[src/rtl/imem_uart_loader.sv]
// UART boot loader: receives a 16-bit little-endian word count followed by
// that many little-endian 32-bit words and writes them into IMEM from address 0.
module imem_uart_loader #(
    parameter int CLKS_PER_BIT = 20000,
    parameter int ADDR_W       = 11
) (
    input  logic              clk,
    input  logic              rst,
    input  logic              rx,
    output logic              imem_we,
    output logic [ADDR_W-1:0] imem_addr,
    output logic [31:0]       imem_wdata,
    output logic              cpu_hold,
    output logic              load_done,
    output logic              frame_err,
    output logic              load_err
);

    localparam int              CNT_W   = $clog2(CLKS_PER_BIT);
    localparam logic [CNT_W-1:0] HALF_M1 = CNT_W'(CLKS_PER_BIT / 2 - 1);
    localparam logic [CNT_W-1:0] FULL_M1 = CNT_W'(CLKS_PER_BIT - 1);
    localparam logic [16:0]      MAX_N   = 17'(1) << ADDR_W;

    localparam logic [1:0] R_IDLE  = 2'd0;
    localparam logic [1:0] R_START = 2'd1;
    localparam logic [1:0] R_DATA  = 2'd2;
    localparam logic [1:0] R_STOP  = 2'd3;

    localparam logic [2:0] L_HDR_LO = 3'd0;
    localparam logic [2:0] L_HDR_HI = 3'd1;
    localparam logic [2:0] L_DATA   = 3'd2;
    localparam logic [2:0] L_DONE   = 3'd3;
    localparam logic [2:0] L_ERR    = 3'd4;

    // Synchronizer resets low so the idle level must actually be observed
    // before arming; this hides any byte already in flight when reset lifts.
    logic rx_meta_q, rx_sync_q, armed_q;

    logic [1:0]       rstate_q, rstate_d;
    logic [CNT_W-1:0] cnt_q, cnt_d;
    logic [2:0]       bit_q, bit_d;
    logic [7:0]       shift_q, shift_d;
    logic             byte_valid_q, byte_valid_d;
    logic             frame_err_q, frame_err_d;

    logic [2:0]        lstate_q, lstate_d;
    logic [15:0]       count_q, count_d;
    logic [ADDR_W:0]   word_q, word_d;
    logic [1:0]        bidx_q, bidx_d;
    logic [31:0]       wdata_q, wdata_d;
    logic              we_q, we_d;
    logic [15:0]       hdr_n;
    logic [15:0]       next_word;

    always_ff @(posedge clk or negedge rst) begin
        if (!rst) begin
            rx_meta_q <= 1'b0;
            rx_sync_q <= 1'b0;
            armed_q   <= 1'b0;
        end else begin
            rx_meta_q <= rx;
            rx_sync_q <= rx_meta_q;
            armed_q   <= armed_q | rx_sync_q;
        end
    end

    always_comb begin
        rstate_d     = rstate_q;
        cnt_d        = cnt_q;
        bit_d        = bit_q;
        shift_d      = shift_q;
        byte_valid_d = 1'b0;
        frame_err_d  = frame_err_q;
        case (rstate_q)
            R_IDLE: begin
                if (armed_q && !rx_sync_q) begin
                    rstate_d = R_START;
                    cnt_d    = '0;
                end
            end
            R_START: begin
                if (cnt_q == HALF_M1) begin
                    cnt_d    = '0;
                    bit_d    = '0;
                    rstate_d = rx_sync_q ? R_IDLE : R_DATA;
                end else begin
                    cnt_d = cnt_q + 1'b1;
                end
            end
            R_DATA: begin
                if (cnt_q == FULL_M1) begin
                    cnt_d   = '0;
                    shift_d = {rx_sync_q, shift_q[7:1]};
                    if (bit_q == 3'd7) rstate_d = R_STOP;
                    else               bit_d    = bit_q + 1'b1;
                end else begin
                    cnt_d = cnt_q + 1'b1;
                end
            end
            R_STOP: begin
                if (cnt_q == FULL_M1) begin
                    cnt_d    = '0;
                    rstate_d = R_IDLE;
                    if (rx_sync_q) byte_valid_d = 1'b1;
                    else           frame_err_d  = 1'b1;
                end else begin
                    cnt_d = cnt_q + 1'b1;
                end
            end
            default: rstate_d = R_IDLE;
        endcase
    end

    always_ff @(posedge clk or negedge rst) begin
        if (!rst) begin
            rstate_q     <= R_IDLE;
            cnt_q        <= '0;
            bit_q        <= '0;
            shift_q      <= '0;
            byte_valid_q <= 1'b0;
            frame_err_q  <= 1'b0;
        end else begin
            rstate_q     <= rstate_d;
            cnt_q        <= cnt_d;
            bit_q        <= bit_d;
            shift_q      <= shift_d;
            byte_valid_q <= byte_valid_d;
            frame_err_q  <= frame_err_d;
        end
    end

    // shift_q holds the received byte while byte_valid_q is high
    assign hdr_n     = {shift_q, count_q[7:0]};
    assign next_word = 16'(word_q) + 16'd1;

    always_comb begin
        lstate_d = lstate_q;
        count_d  = count_q;
        word_d   = word_q;
        bidx_d   = bidx_q;
        wdata_d  = wdata_q;
        we_d     = 1'b0;
        case (lstate_q)
            L_HDR_LO: begin
                if (byte_valid_q) begin
                    count_d[7:0] = shift_q;
                    lstate_d     = L_HDR_HI;
                end
            end
            L_HDR_HI: begin
                if (byte_valid_q) begin
                    count_d[15:8] = shift_q;
                    word_d        = '0;
                    bidx_d        = '0;
                    if (hdr_n == 16'd0)                lstate_d = L_DONE;
                    else if ({1'b0, hdr_n} > MAX_N)    lstate_d = L_ERR;
                    else                               lstate_d = L_DATA;
                end
            end
            L_DATA: begin
                if (we_q) begin
                    word_d = word_q + {{ADDR_W{1'b0}}, 1'b1};
                    if (next_word == count_q) lstate_d = L_DONE;
                end
                if (byte_valid_q) begin
                    wdata_d[{bidx_q, 3'b000} +: 8] = shift_q;
                    bidx_d = bidx_q + 1'b1;
                    if (bidx_q == 2'd3) we_d = 1'b1;
                end
            end
            L_DONE:  lstate_d = L_DONE;
            L_ERR:   lstate_d = L_ERR;
            default: lstate_d = L_HDR_LO;
        endcase
    end

    always_ff @(posedge clk or negedge rst) begin
        if (!rst) begin
            lstate_q <= L_HDR_LO;
            count_q  <= '0;
            word_q   <= '0;
            bidx_q   <= '0;
            wdata_q  <= '0;
            we_q     <= 1'b0;
        end else begin
            lstate_q <= lstate_d;
            count_q  <= count_d;
            word_q   <= word_d;
            bidx_q   <= bidx_d;
            wdata_q  <= wdata_d;
            we_q     <= we_d;
        end
    end

    assign imem_we    = we_q;
    assign imem_addr  = word_q[ADDR_W-1:0];
    assign imem_wdata = wdata_q;
    assign cpu_hold   = (lstate_q != L_DONE);
    assign load_done  = (lstate_q == L_DONE);
    assign load_err   = (lstate_q == L_ERR);
    assign frame_err  = frame_err_q;

endmodule

[config.mk]
export PLATFORM = asap7
export DESIGN_NAME = imem_uart_loader
export DESIGN_NICKNAME = d
export VERILOG_FILES = /design/src/rtl/imem_uart_loader.sv
export SDC_FILE = /design/constraint.sdc
export NUM_CORES = 1
export LEC_CHECK = 0
export BUFFER_PORTS_ARGS = -buffer_cell BUFx3_ASAP7_75t_R
export CORE_MARGIN = 0.5
export CORE_UTILIZATION = 44
export CORNER = TC
export CTS_BUF_LIST = BUFx16f_ASAP7_75t_R
export CTS_CLUSTER_SIZE = 30
export DETAILED_ROUTE_END_ITERATION = 7
export SLEW_MARGIN = 20
export SYNTH_ARGS = -nofsm -noshare
export SYNTH_HDL_FRONTEND = slang
export SYNTH_SLANG_ARGS = --single-unit
[constraint.sdc]
# times in ps, capacitances in fF
create_clock -name clk -period 440 [get_ports clk]
set_input_delay 22 -clock clk [delete_from_list [all_inputs] [get_ports clk]]
set_output_delay 22 -clock clk [all_outputs]
set_load 1 [all_outputs]
==> After elaboration in Yosys (flattened, before gate mapping) <==
Cells that the tools add are included.
{ "totals": {"ff_bits": 99, "wordCells": 104, "inputBits": 3, "output_inout_bits": 48} }
{ "classes": {"shift": 2, "n_eq_ne": 24, "bitwise_logic": 2, "n_lt_le_gt_ge": 1, "reduce_logical": 18, "add_sub_neg": 6, "n_mux": 35} }
{ "ops": {"columns": ["cell", "n"], "rows": [
  ["15-bit 2-to-1 mux", 3],
  ["15-bit one-hot mux with 3 select lines", 1],
  ["32-bit bitwise mux", 1],
  ["8-bit by 7-bit variable shift with 32-bit output (first input constant)", 1],
  ["8-bit by 7-bit indexed part select with 32-bit output", 1],
  ["3-bit 2-to-1 mux", 9],
  ["12-bit 2-to-1 mux", 2],
  ["12-bit one-hot mux with 2 select lines", 1],
  ["2-bit inequality test (second input constant)", 11],
  ["13-bit by 16-bit equality test with 1-bit output", 1],
  ["16-bit by 12-bit greater-than comparator with 1-bit output (second input constant)", 1],
  ["16-bit logical NOT", 1],
  ["2-bit 2-to-1 mux", 8],
  ["15-bit by 1-bit adder with 15-bit output (second input constant)", 1],
  ["15-bit by 14-bit equality test with 1-bit output (second input constant)", 1],
  ["15-bit equality test (second input constant)", 1],
  ["3-bit one-hot mux with 5 select lines", 1],
  ["12-bit by 1-bit adder with 13-bit output (second input constant)", 1],
  ["12-bit by 1-bit adder with 12-bit output (second input constant)", 1],
  ["3-bit AND reduction", 3],
  ["2-bit one-hot mux with 4 select lines", 1],
  ["2-bit AND reduction", 4],
  ["4-bit AND reduction", 2],
  ["5-bit negation with 7-bit output", 1],
  ["other kinds (20)", 30]
]} }

==> Logic depth before layout (Yosys ltp) <==
Gate-level depths: netlist of the first run.
{ "logic_depth": {"word_depth": 5, "mapped_depth": 8, "depth_no_buf": 6} }

==> Worst setup path before layout of the first run <==
Ideal clock, no wire load.
{ "synth_timing": {"path_type": "register to register", "from": "reg cnt_q[0]", "to": "reg shift_q[6]", "path_slack_ps": 105.4, "period_less_slack_ps": 334.6, "stages_incl_launch_ff": 9, "n_path_buf": 2, "setup_ps": 18.8, "arrival_time_ps": 315.8, "required_time_ps": 421.2, "cell_sequence": "DFFASRHQNx1 OR4x2 OR3x1 OR4x2 OR3x1 BUFx3 BUFx4f NAND2x1 OA21x2"} }
{ "synth_via": {"elab_chain_cells": 2} }
{ "synth_lines": {"columns": ["element", "line_no", "text"], "rows": [
  ["start, declared", "40", "logic [CNT_W-1:0] cnt_q, cnt_d;"],
  ["start signal, assigned", "124", "cnt_q <= cnt_d;"],
  ["15-bit equality test", "91", "if (cnt_q == FULL_M1) begin"],
  ["2-bit AND reduction (no line)", null, null],
  ["end signal, assigned", "126", "shift_q <= shift_d;"],
  ["end, declared", "42", "logic [7:0] shift_q, shift_d;"]
]} }
Every way passes these cells.
A chain may end at the register's enable or synchronous reset.

==> Worst setup path in the final report of the first run <==
{ "layout_timing": {"from": "reg cnt_q[0]", "to": "reg shift_q[0]"} }
Same word-level chain as after synthesis.

==> results of run 1 <==
-- repair_timing --
| action | in CTS | in global routing |
|---|---|---|
| endpoints found under the hold margin | 1 | 0 |
| endpoints found under the setup margin | 0 | 0 |
| hold buffers | 2 | 0 |
-- cell usage after synthesis --
library cell / number / area, sq um
AND5x1: 3 / 0.350
NOR2x1: 12 / 1.05
OAI21x1: 12 / 1.40
OR4x1: 12 / 1.22
BUFx4f: 1 / 0.117
OA21x2: 56 / 5.72
OA211x2: 7 / 0.816
OR3x1: 20 / 1.75
AO22x1: 2 / 0.262
OR2x4: 2 / 0.233
OR2x2: 11 / 0.962
AND2x2: 15 / 1.31
NAND3x1: 2 / 0.321
BUFx2: 38 / 2.77
AND3x1: 32 / 2.80
XOR2x2: 9 / 1.44
NAND2x1: 61 / 5.34
TIEHIx1: 1 / 0.0437
OR5x2: 1 / 0.131
AOI221x1: 1 / 0.204
AO21x1: 24 / 2.10
AOI21x1: 8 / 0.933
OR4x2: 3 / 0.350
AND4x1: 6 / 0.612
AOI211x1: 1 / 0.175
DFFASRHQNx1: 99 / 37.5
NOR3x1: 2 / 0.321
AO221x1: 2 / 0.292
OR5x1: 3 / 0.350
XNOR2x2: 11 / 1.76
BUFx3: 5 / 0.437
INVx1: 71 / 3.11
AO32x1: 1 / 0.117
-- cell usage in the layout (no fill, tap or decap), drive strengths merged, types with 11 or more instances in the layout --
cell       synthesis  routed
NAND2             61      61
BUF               44      65
OAI21             12      12
OA21              56      56
INV               71      77
NOR2              12      12
AND2              15      15
OR3               20      20
TIEHI              1      99
DFFASRHQN         99      99
AND3              32      32
OR4               15      15
OR2               13      13
XNOR2             11      11
AO21              24      24
-- cell type report --
class | instances | area (sq um)
clock buffers | 9 | 2.89
clock inverters | 6 | 0.525
fillers | 930 | 81.6
inverters | 71 | 3.11
multi-input cells | 319 | 32.3
flip-flops and latches | 99 | 37.5
well taps | 96 | 2.80
tie cells | 99 | 4.33
repair buffers | 56 | 4.93
-- routing by layer --
| layer | wire length [um] | up-vias | global-route usage |
|---|---|---|---|
| M7 | 0 | - | 0 |
| M6 | 0 | 0 | 0 |
| M5 | 41 | 0 | 0.0288 |
| M4 | 77 | 54 | 0.0155 |
| M3 | 746 | 229 | 0.192 |
| M2 | 536 | 2876 | 0.199 |
| M1 | - | 1882 | - |
-- worst min path at each step --
stage / start / end / slack, ps / depth (start not counted)
after global placement: rx / rx_meta_q / 26 / 1
after floorplan: rst / armed_q / 0.8 / 0
final: rx / rx_meta_q / 7 / 3
after global routing: rx / rx_meta_q / 5 / 3
after CTS: rx / rx_meta_q / 5 / 3
after detailed placement: rx / rx_meta_q / 26 / 1
-- sequential cells by signal (all words and copies together) (netlist names) --
name and count:
lstate_q 3, bidx_q 2, shift_q 8, word_q 12
rx_meta_q 1, imem_wdata 32, rx_sync_q 1, bit_q 3
imem_we 1, cnt_q 15, count_q 16, byte_valid_q 1
frame_err 1, armed_q 1, rstate_q 2
-- worst max-delay path: stages, from the launching register on --
cell and delay (ps):
DFFASRHQNx1 72, OR4x2 56, OR3x1 37, OR4x2 46
OR3x1 76, NAND2x1 27, OA21x2 25
-- cell families (layout without fill, tap and decap cells) --
family          after synthesis  count (layout)
simple gates                185             185
flops                        99              99
buf+inv                     115             142
other cells                   1              99
xor+xnor                     20              20
compound gates              114             114
-- power groups by stage --
stage | clock, mW | sequential [mW] | combinational [mW]
floorplan | 0 | 0.170 | 0.0551
global placement | 0 | 0.170 | 0.0639
detailed placement | 0 | 0.171 | 0.0645
CTS | 0.260 | 0.168 | 0.0653
global route | 0.268 | 0.168 | 0.0693
finish | 0.257 | 0.168 | 0.0650
==> metrics, run 1 <==
total number of vias=5041; Worst-Margin Slew=224 ps; largest net degree at the start of global routing=71; r2r startpoint=cnt_q[0]; DRT Pass-1 Iters=3; main combinational cell family by area after synthesis=simple AND/OR/NAND/NOR gates; Vias/cell=6.68; share of layout cells above drive strength 1=0.282; core area=170 sq um; status=finished, final reports clean; grt ovf=0; row count=48; DRT antenna net count=0; GP Congestion=0.565; Core Util, Final=0.520; Tightest Hold Check Type=in -> reg; vias in the first global route=4624; CTS sink count=99; Final Setup Violations=0; CTS H-tree depth=3; Die Span X=14.2 um; synthesized flop and latch total=99; reg2reg path depth=6; Post-Syn Instances=534; leakage=75.1 nW; TNS Setup=0 ps; CTS tree=built; CP Max Fanout=16; clk root buf=BUFx16f; Critical Path Start Type=flip-flop; Worst setup EP type=flip-flop; I/O Buffers=50; Die H=14.2 um; MaxCap Viol Count=0; Hold Fails Final Rpt=0; Switching Power=157 uW; pwr dens=5530 nW/um^2; Final period util=0.824; Clk pwr share=0.525; total power=489 uW; max_slew headroom=0.300; Total Wirelength=1.40 mm; Post-Syn Area=76.3 sq um; Clock Tree Buf Depth=2; postcts setup bufs=0; RSZ-0062 raised after global routing=false; Clock Latency Late Sink=49 ps; worst endpoint required time=469 ps; first-pass GRT wire length=2.25 mm; Max VDD drop=1.99 mV; placed cell areas=84.9 sq um; Crit Path Category=reg -> reg; total CTS buffers=9; Comb power frac=0.133; Clock transition at path regs=12 ps; XOR/XNOR Fraction of Synth Area=0.0420; complex-gate fraction of the synthesized area=0.157; dpl ws=81.4 ps; Syn. warnings=1; area share of fa/ha/maj cells after synthesis=0; DRC errors left=0; WHS=6.89 ps; Worst Path Arrival=391 ps; Ant. Diodes=0; I/O pin count=51; Final nets=658; crit path to=shift_q[0]; syn avg cell area=0.143 sq um; final instance area=88.4 sq um; Initial Util=0.449; Worst Slack Setup Final=77.3 ps; placed cells=738; part of the Yosys area used for sequential elements=0.492; fmax=2760 MHz; fin. max-slew vios=0; Die Footprint=201 sq um; cts repair resizes=0; switch share=0.321; simple-gate share of the synthesized area=0.224; Crit. Startpoint=cnt_q[0]; Total Routing Usage GR=0.0894; Iter 0 DRT Violations=203; R2R Path End=shift_q[0]; sequential share of power=0.343; Yosys cell types=33; Clock Skew=4.69 ps; minimum clock period after layout=363 ps; WL per Instance=1.86 um; layout overhead on the synthesized area=15.9%; Cell Int Power=332 uW; Non-Filler Instances=755; Detail Placement HPWL=994 um; worst reg-to-reg setup slack=77 ps
No activity file was read; power rests on OpenSTA's default activity.
==> inputs of run 2 (changes only) <==
Settings changed: PLACE_DENSITY set to 0.66.
Clock period 440 ps to 290 ps, I/O delays scaled along.
==> metrics, run 2 (synthesized netlist as in run 1, its figures left out) <==
status=finished, violations left; violated checks=negative setup slack; layout overhead on the synthesized area=25.8%; first-pass GRT wire length=2.43 mm (+8.0%); total number of vias=5418 (+7.5%); Initial Util=0.449 (unchanged); Detail Placement HPWL=1.11 mm (+12%); Clock Latency Late Sink=49 ps (about the same); reg2reg path depth=6 (unchanged); CTS tree=built; sequential share of power=0.327 (-0.016); Clock Skew=4.20 ps (-0.488 ps); Worst Slack Setup Final=-18.6 ps (-95.9 ps); largest net degree at the start of global routing=42 (-41%); max_slew headroom=0.579 (+0.279); pwr dens=7930 nW/um^2 (+43%); CP Max Fanout=4 (-12); Critical Path Start Type=flip-flop; minimum clock period after layout=309 ps (-54.1 ps); I/O Buffers=50 (unchanged); DRT Pass-1 Iters=4 (+1); RSZ-0062 raised after global routing=true; commonest non-fill, non-tap cell in the layout=BUFx3; Worst-Margin Slew=135 ps (-89.4 ps); fmax=3240 MHz (+18%); DRT antenna net count=0 (unchanged); Total Wirelength=1.51 mm (+7.6%); grt ovf=0 (unchanged); Core Util, Final=0.565 (+0.0447); placed cells=803 (+8.8%); Vias/cell=6.53 (-2.2%); Hold Fails Final Rpt=0 (unchanged); Die Span X=14.2 um (unchanged); r2r startpoint=cnt_q[0]; Final Setup Violations=28 (+28); fin. max-slew vios=0 (unchanged); R2R Path End=bit_q[1]; Final period util=1.06 (+0.240); CTS sink count=99 (unchanged); Ant. Diodes=0 (unchanged); Max VDD drop=3.70 mV (+86%); I/O pin count=51 (unchanged); Tightest Hold Check Type=in -> async; share of layout cells above drive strength 1=0.366 (+0.0842); Comb power frac=0.177 (+0.044); Switching Power=237 uW (+51%); Die Footprint=201 sq um (unchanged); Die H=14.2 um (unchanged); Cell Int Power=525 uW (+58%); worst endpoint required time=330 ps (-138 ps); Worst setup EP type=flip-flop; Non-Filler Instances=830 (+9.9%); Clk pwr share=0.496 (-0.029); max FFs per register=32 (unchanged); worst reg-to-reg setup slack=-19 ps (-96 ps); leakage=92.0 nW (+23%); Clock Tree Buf Depth=2 (unchanged); vias in the first global route=4948 (+7.0%); Iter 0 DRT Violations=147 (-28%); WL per Instance=1.82 um (-2.1%); DRC errors left=0 (unchanged); core area=170 sq um (unchanged); GP Congestion=0.553 (-2.0%); clk root buf=BUFx16f; switch share=0.311 (-0.00933); placed cell areas=91.2 sq um (+7.5%); row count=48 (unchanged); Crit Path Category=reg -> reg; MaxCap Viol Count=0 (unchanged); total CTS buffers=9 (unchanged); Worst Path Arrival=349 ps (-42 ps); Clock transition at path regs=12 ps (about the same); final instance area=96.0 sq um (+8.6%); dpl ws=-22.5 ps (-104 ps); Total Routing Usage GR=0.0969 (+0.00748); Final nets=733 (+11%); commonest cells after routing, fill and taps aside=BUFx3 (115), DFFASRHQNx1 (99), TIEHIx1 (99); CTS H-tree depth=3 (unchanged); total power=762 uW (+56%)
run 2: cell count changes in the layout (fill, tap and decap cells not counted), moves of 4 or more:
cell and delta:
BUFx3 +62, BUFx6f +10, INVx2 +6, AND2x2 -4
AND2x4 +4
run 2: timing repair:
item,4_1_cts,5_1_grt
endpoints found under the hold margin,40,0
setup buffers,5,2
hold buffers,4,0
resized for setup,6,2
setup endpoints to repair,29,29
cloned,1,0
pin swaps,17,9
run 2: final cells by class:
| cell class | instances | area (sq um) |
|---|---|---|
| multi-input cells | 319 | 32.9 |
| well taps | 96 | 2.80 |
| repair buffers | 131 | 12.0 |
| tie cells | 99 | 4.33 |
| fillers | 892 | 74.0 |
| flip-flops and latches | 99 | 37.5 |
| inverters | 71 | 3.15 |
| clock inverters | 6 | 0.423 |
| clock buffers | 9 | 2.89 |
run 2: worst max path at each step:
stage	start	endpoint	cells past startpoint
detailed placement	word_q[3]	lstate_q[0]	6
CTS	cnt_q[0]	bit_q[1]	6
floorplan	cnt_q[0]	shift_q[6]	8
global placement	word_q[3]	lstate_q[0]	6
finish	cnt_q[0]	bit_q[1]	6
global route	cnt_q[0]	shift_q[0]	7
run 2: metal layers:
layer | vias up | wire length, um | GRT usage
M1 | 2032 | - | -
M2 | 3093 | 627 | 0.250
M3 | 265 | 707 | 0.180
M4 | 28 | 143 | 0.0230
M5 | 0 | 29 | 0.0267
M6 | 0 | 0 | 0
M7 | - | 0 | 0
run 2: worst max-delay path, cell delays in order (launching register included):
cell         delay [ps]
DFFASRHQNx1          60
OR4x2                50
OR3x1                34
OR5x2                62
OR3x1                31
OA211x2              35
OR3x1                27
run 2: metrics by stage:
step	setup TNS (ps)	hold slack, ps
3_3_place_gp	-305	19.1
3_5_place_dp	-396	19.0
5_1_grt	-410	2.97
6_report	-244	2.14
2_1_floorplan	-469	-6.66
4_1_cts	-238	1.38
run 2: power by group through the flow:
stage | combinational [mW] | clock [mW] | sequential [mW]
2_1_floorplan | 0.107 | 0 | 0.258
4_1_cts | 0.135 | 0.382 | 0.249
3_3_place_gp | 0.128 | 0 | 0.253
5_1_grt | 0.143 | 0.395 | 0.249
3_5_place_dp | 0.130 | 0 | 0.254
6_report | 0.135 | 0.378 | 0.249
==> inputs of run 3 (changes only) <==
Settings changed: CORE_UTILIZATION 44 to 54, PLACE_DENSITY 0.66 to 0.78.
==> metrics, run 3 (synthesized netlist as in run 1, its figures left out) <==
worst endpoint required time=330 ps (about the same); violated checks=negative setup slack; Crit path largest cell delay=62 ps (about the same); clk root buf=BUFx16f; CP Max Fanout=3 (-1); pwr dens=8240 nW/um^2 (+3.8%); Die Footprint=166 sq um (-17%); layout overhead on the synthesized area=25.2%; fill count=700 (-22%); WHS=14.7 ps (+12.5 ps); M3 Use GR=0.239 (+0.0593); MaxCap Viol Count=0 (unchanged); fin. max-slew vios=0 (unchanged); Switching Power=254 uW (+6.9%); Final nets=730 (-0.41%); vias in the first global route=4967 (+0.38%); Clock transition at path regs=13 ps (about the same); grt ovf=0 (unchanged); fmax=3240 MHz (about the same); Clock Latency Late Sink=49 ps (about the same); Total Routing Usage GR=0.109 (+0.0124); GP Congestion=0.540 (-2.3%); WL per Instance=1.71 um (-6.1%); CTS tree=built; leakage=90.6 nW (-1.5%); M4 GRT Util=0.0199 (-0.00313); DRT antenna net count=0 (unchanged); slowest stage cell, crit path=OR5x2; Hold Fails Final Rpt=0 (unchanged); Worst-Margin Slew=132 ps (-2.48 ps); RSZ-0062 raised after global routing=true; status=finished, violations left; DRC errors left=0 (unchanged); Worst Path Arrival=349 ps (about the same); share of layout cells above drive strength 1=0.359 (-0.00720); CTS H-tree depth=3 (unchanged); reg2reg path depth=6 (unchanged); max FFs per register=32 (unchanged); switch share=0.322 (+0.0110); row count=43 (-10%); commonest cells after routing, fill and taps aside=BUFx3 (116), DFFASRHQNx1 (99), TIEHIx1 (99); cell mode on critical path=OR3x1; Clock Skew=4.44 ps (+0.236 ps); DRT Pass-1 Iters=4 (unchanged); Comb power frac=0.178 (about the same); largest net degree at the start of global routing=72 (+71%); GR peak layer=M2; Cell Int Power=533 uW (+1.6%); Worst Slack Setup Final=-18.8 ps (-0.140 ps); core area=137 sq um (-19%); Vias/cell=6.50 (-0.42%); Clock Tree Buf Depth=2 (unchanged); Final period util=1.06 (about the same); Detail Placement HPWL=1.03 mm (-7.5%); TNS Setup=-260 ps (-16.2 ps); I/O Buffers=50 (unchanged); I/O pin count=51 (unchanged); Die H=12.9 um (-9.0%); M2 usage=0.241 (-0.00818); Clk pwr share=0.507 (+0.011); Ant. Diodes=0 (unchanged); total number of vias=5317 (-1.9%); sequential share of power=0.316 (-0.011); Final Setup Violations=28 (unchanged); Max VDD drop=4.77 mV (+29%); Total Wirelength=1.40 mm (-7.4%); commonest non-fill, non-tap cell in the layout=BUFx3; max_slew headroom=0.587 (+0.00775); CTS sink count=99 (unchanged); Critical Path Start Type=flip-flop; CP Cell Sequence=OR4x2, OR3x1, OR5x2, OR3x1, OA211x2, OR3x1; Crit Path Category=reg -> reg; first-pass GRT wire length=2.33 mm (-4.0%); Iter 0 DRT Violations=127 (-14%); Initial Util=0.556 (+0.107); total CTS buffers=9 (unchanged); minimum clock period after layout=309 ps (+0.140 ps); Die Span X=12.9 um (-9.0%); Tightest Hold Check Type=in -> async; Worst setup EP type=flip-flop
[run 3: path summary, 6_finish.rpt]
kind	startpoint	end	slack [ps]
max	cnt_q[2]	bit_q[1]	-19
min	rst	rx_sync_q	15
max reg2reg	cnt_q[2]	bit_q[1]	-19
min reg2reg	rx_meta_q	rx_sync_q	47
max in group asynchronous	rst	imem_wdata[21]	222
min in group clk	rx	rx_meta_q	17
[run 3: final cells by class]
class,count,area (sq um),share of cell area
sequential,99,37.5,0.393
multi-input combinational,319,32.8,0.343
timing repair buffer,128,11.5,0.121
tie,99,4.33,0.0453
inverter,71,3.15,0.0330
clock buffer,9,2.89,0.0302
tap,86,2.51,0.0262
clock inverter,7,0.860,0.00900
[run 3: routing by layer]
metal / up-vias / wire length [um] / part of all wire
M7: - / 0 / 0
M6: 0 / 0 / 0
M5: 0 / 43 / 0.031
M4: 54 / 115 / 0.082
M3: 306 / 757 / 0.54
M2: 2931 / 480 / 0.34
M1: 2026 / - / -
[run 3: per-stage QoR]
stage,cell area (sq um),util,cells,power [mW],setup slack (ps)
final,95.5,0.696,818,0.787,-18.8
after global routing,95.5,0.696,818,0.811,-24.9
after CTS,95.0,0.692,813,0.789,-18.8
after detailed placement,90.2,0.657,787,0.379,-20.0
after global placement,90.2,0.657,787,0.377,-15.3
after floorplan,81.6,-,632,0.364,-37.2
[run 3: repair_timing]
action | 4_1_cts | 5_1_grt
setup buffers | 4 | 4
hold buffers | 5 | 1
gates cloned | 1 | 0
gates resized for setup | 5 | 2
pin swaps | 13 | 8
hold endpoints to repair | 29 | 3
endpoints found under the setup margin | 30 | 31
[run 3: critical path: cells and delay by family, from the launching register on]
kind,cells,cell delay [ps]
AO/OA/AOI/OAI,1,35
flip-flops,1,60
AND/OR/NAND/NOR,5,204
[run 3: power by group through the flow]
stage          sequential [mW]  clock, mW  combinational [mW]
5_1_grt                  0.249      0.414               0.148
6_report                 0.248      0.399               0.140
4_1_cts                  0.249      0.401               0.139
3_5_place_dp             0.254          0               0.126
3_3_place_gp             0.253          0               0.124
2_1_floorplan            0.258          0               0.107
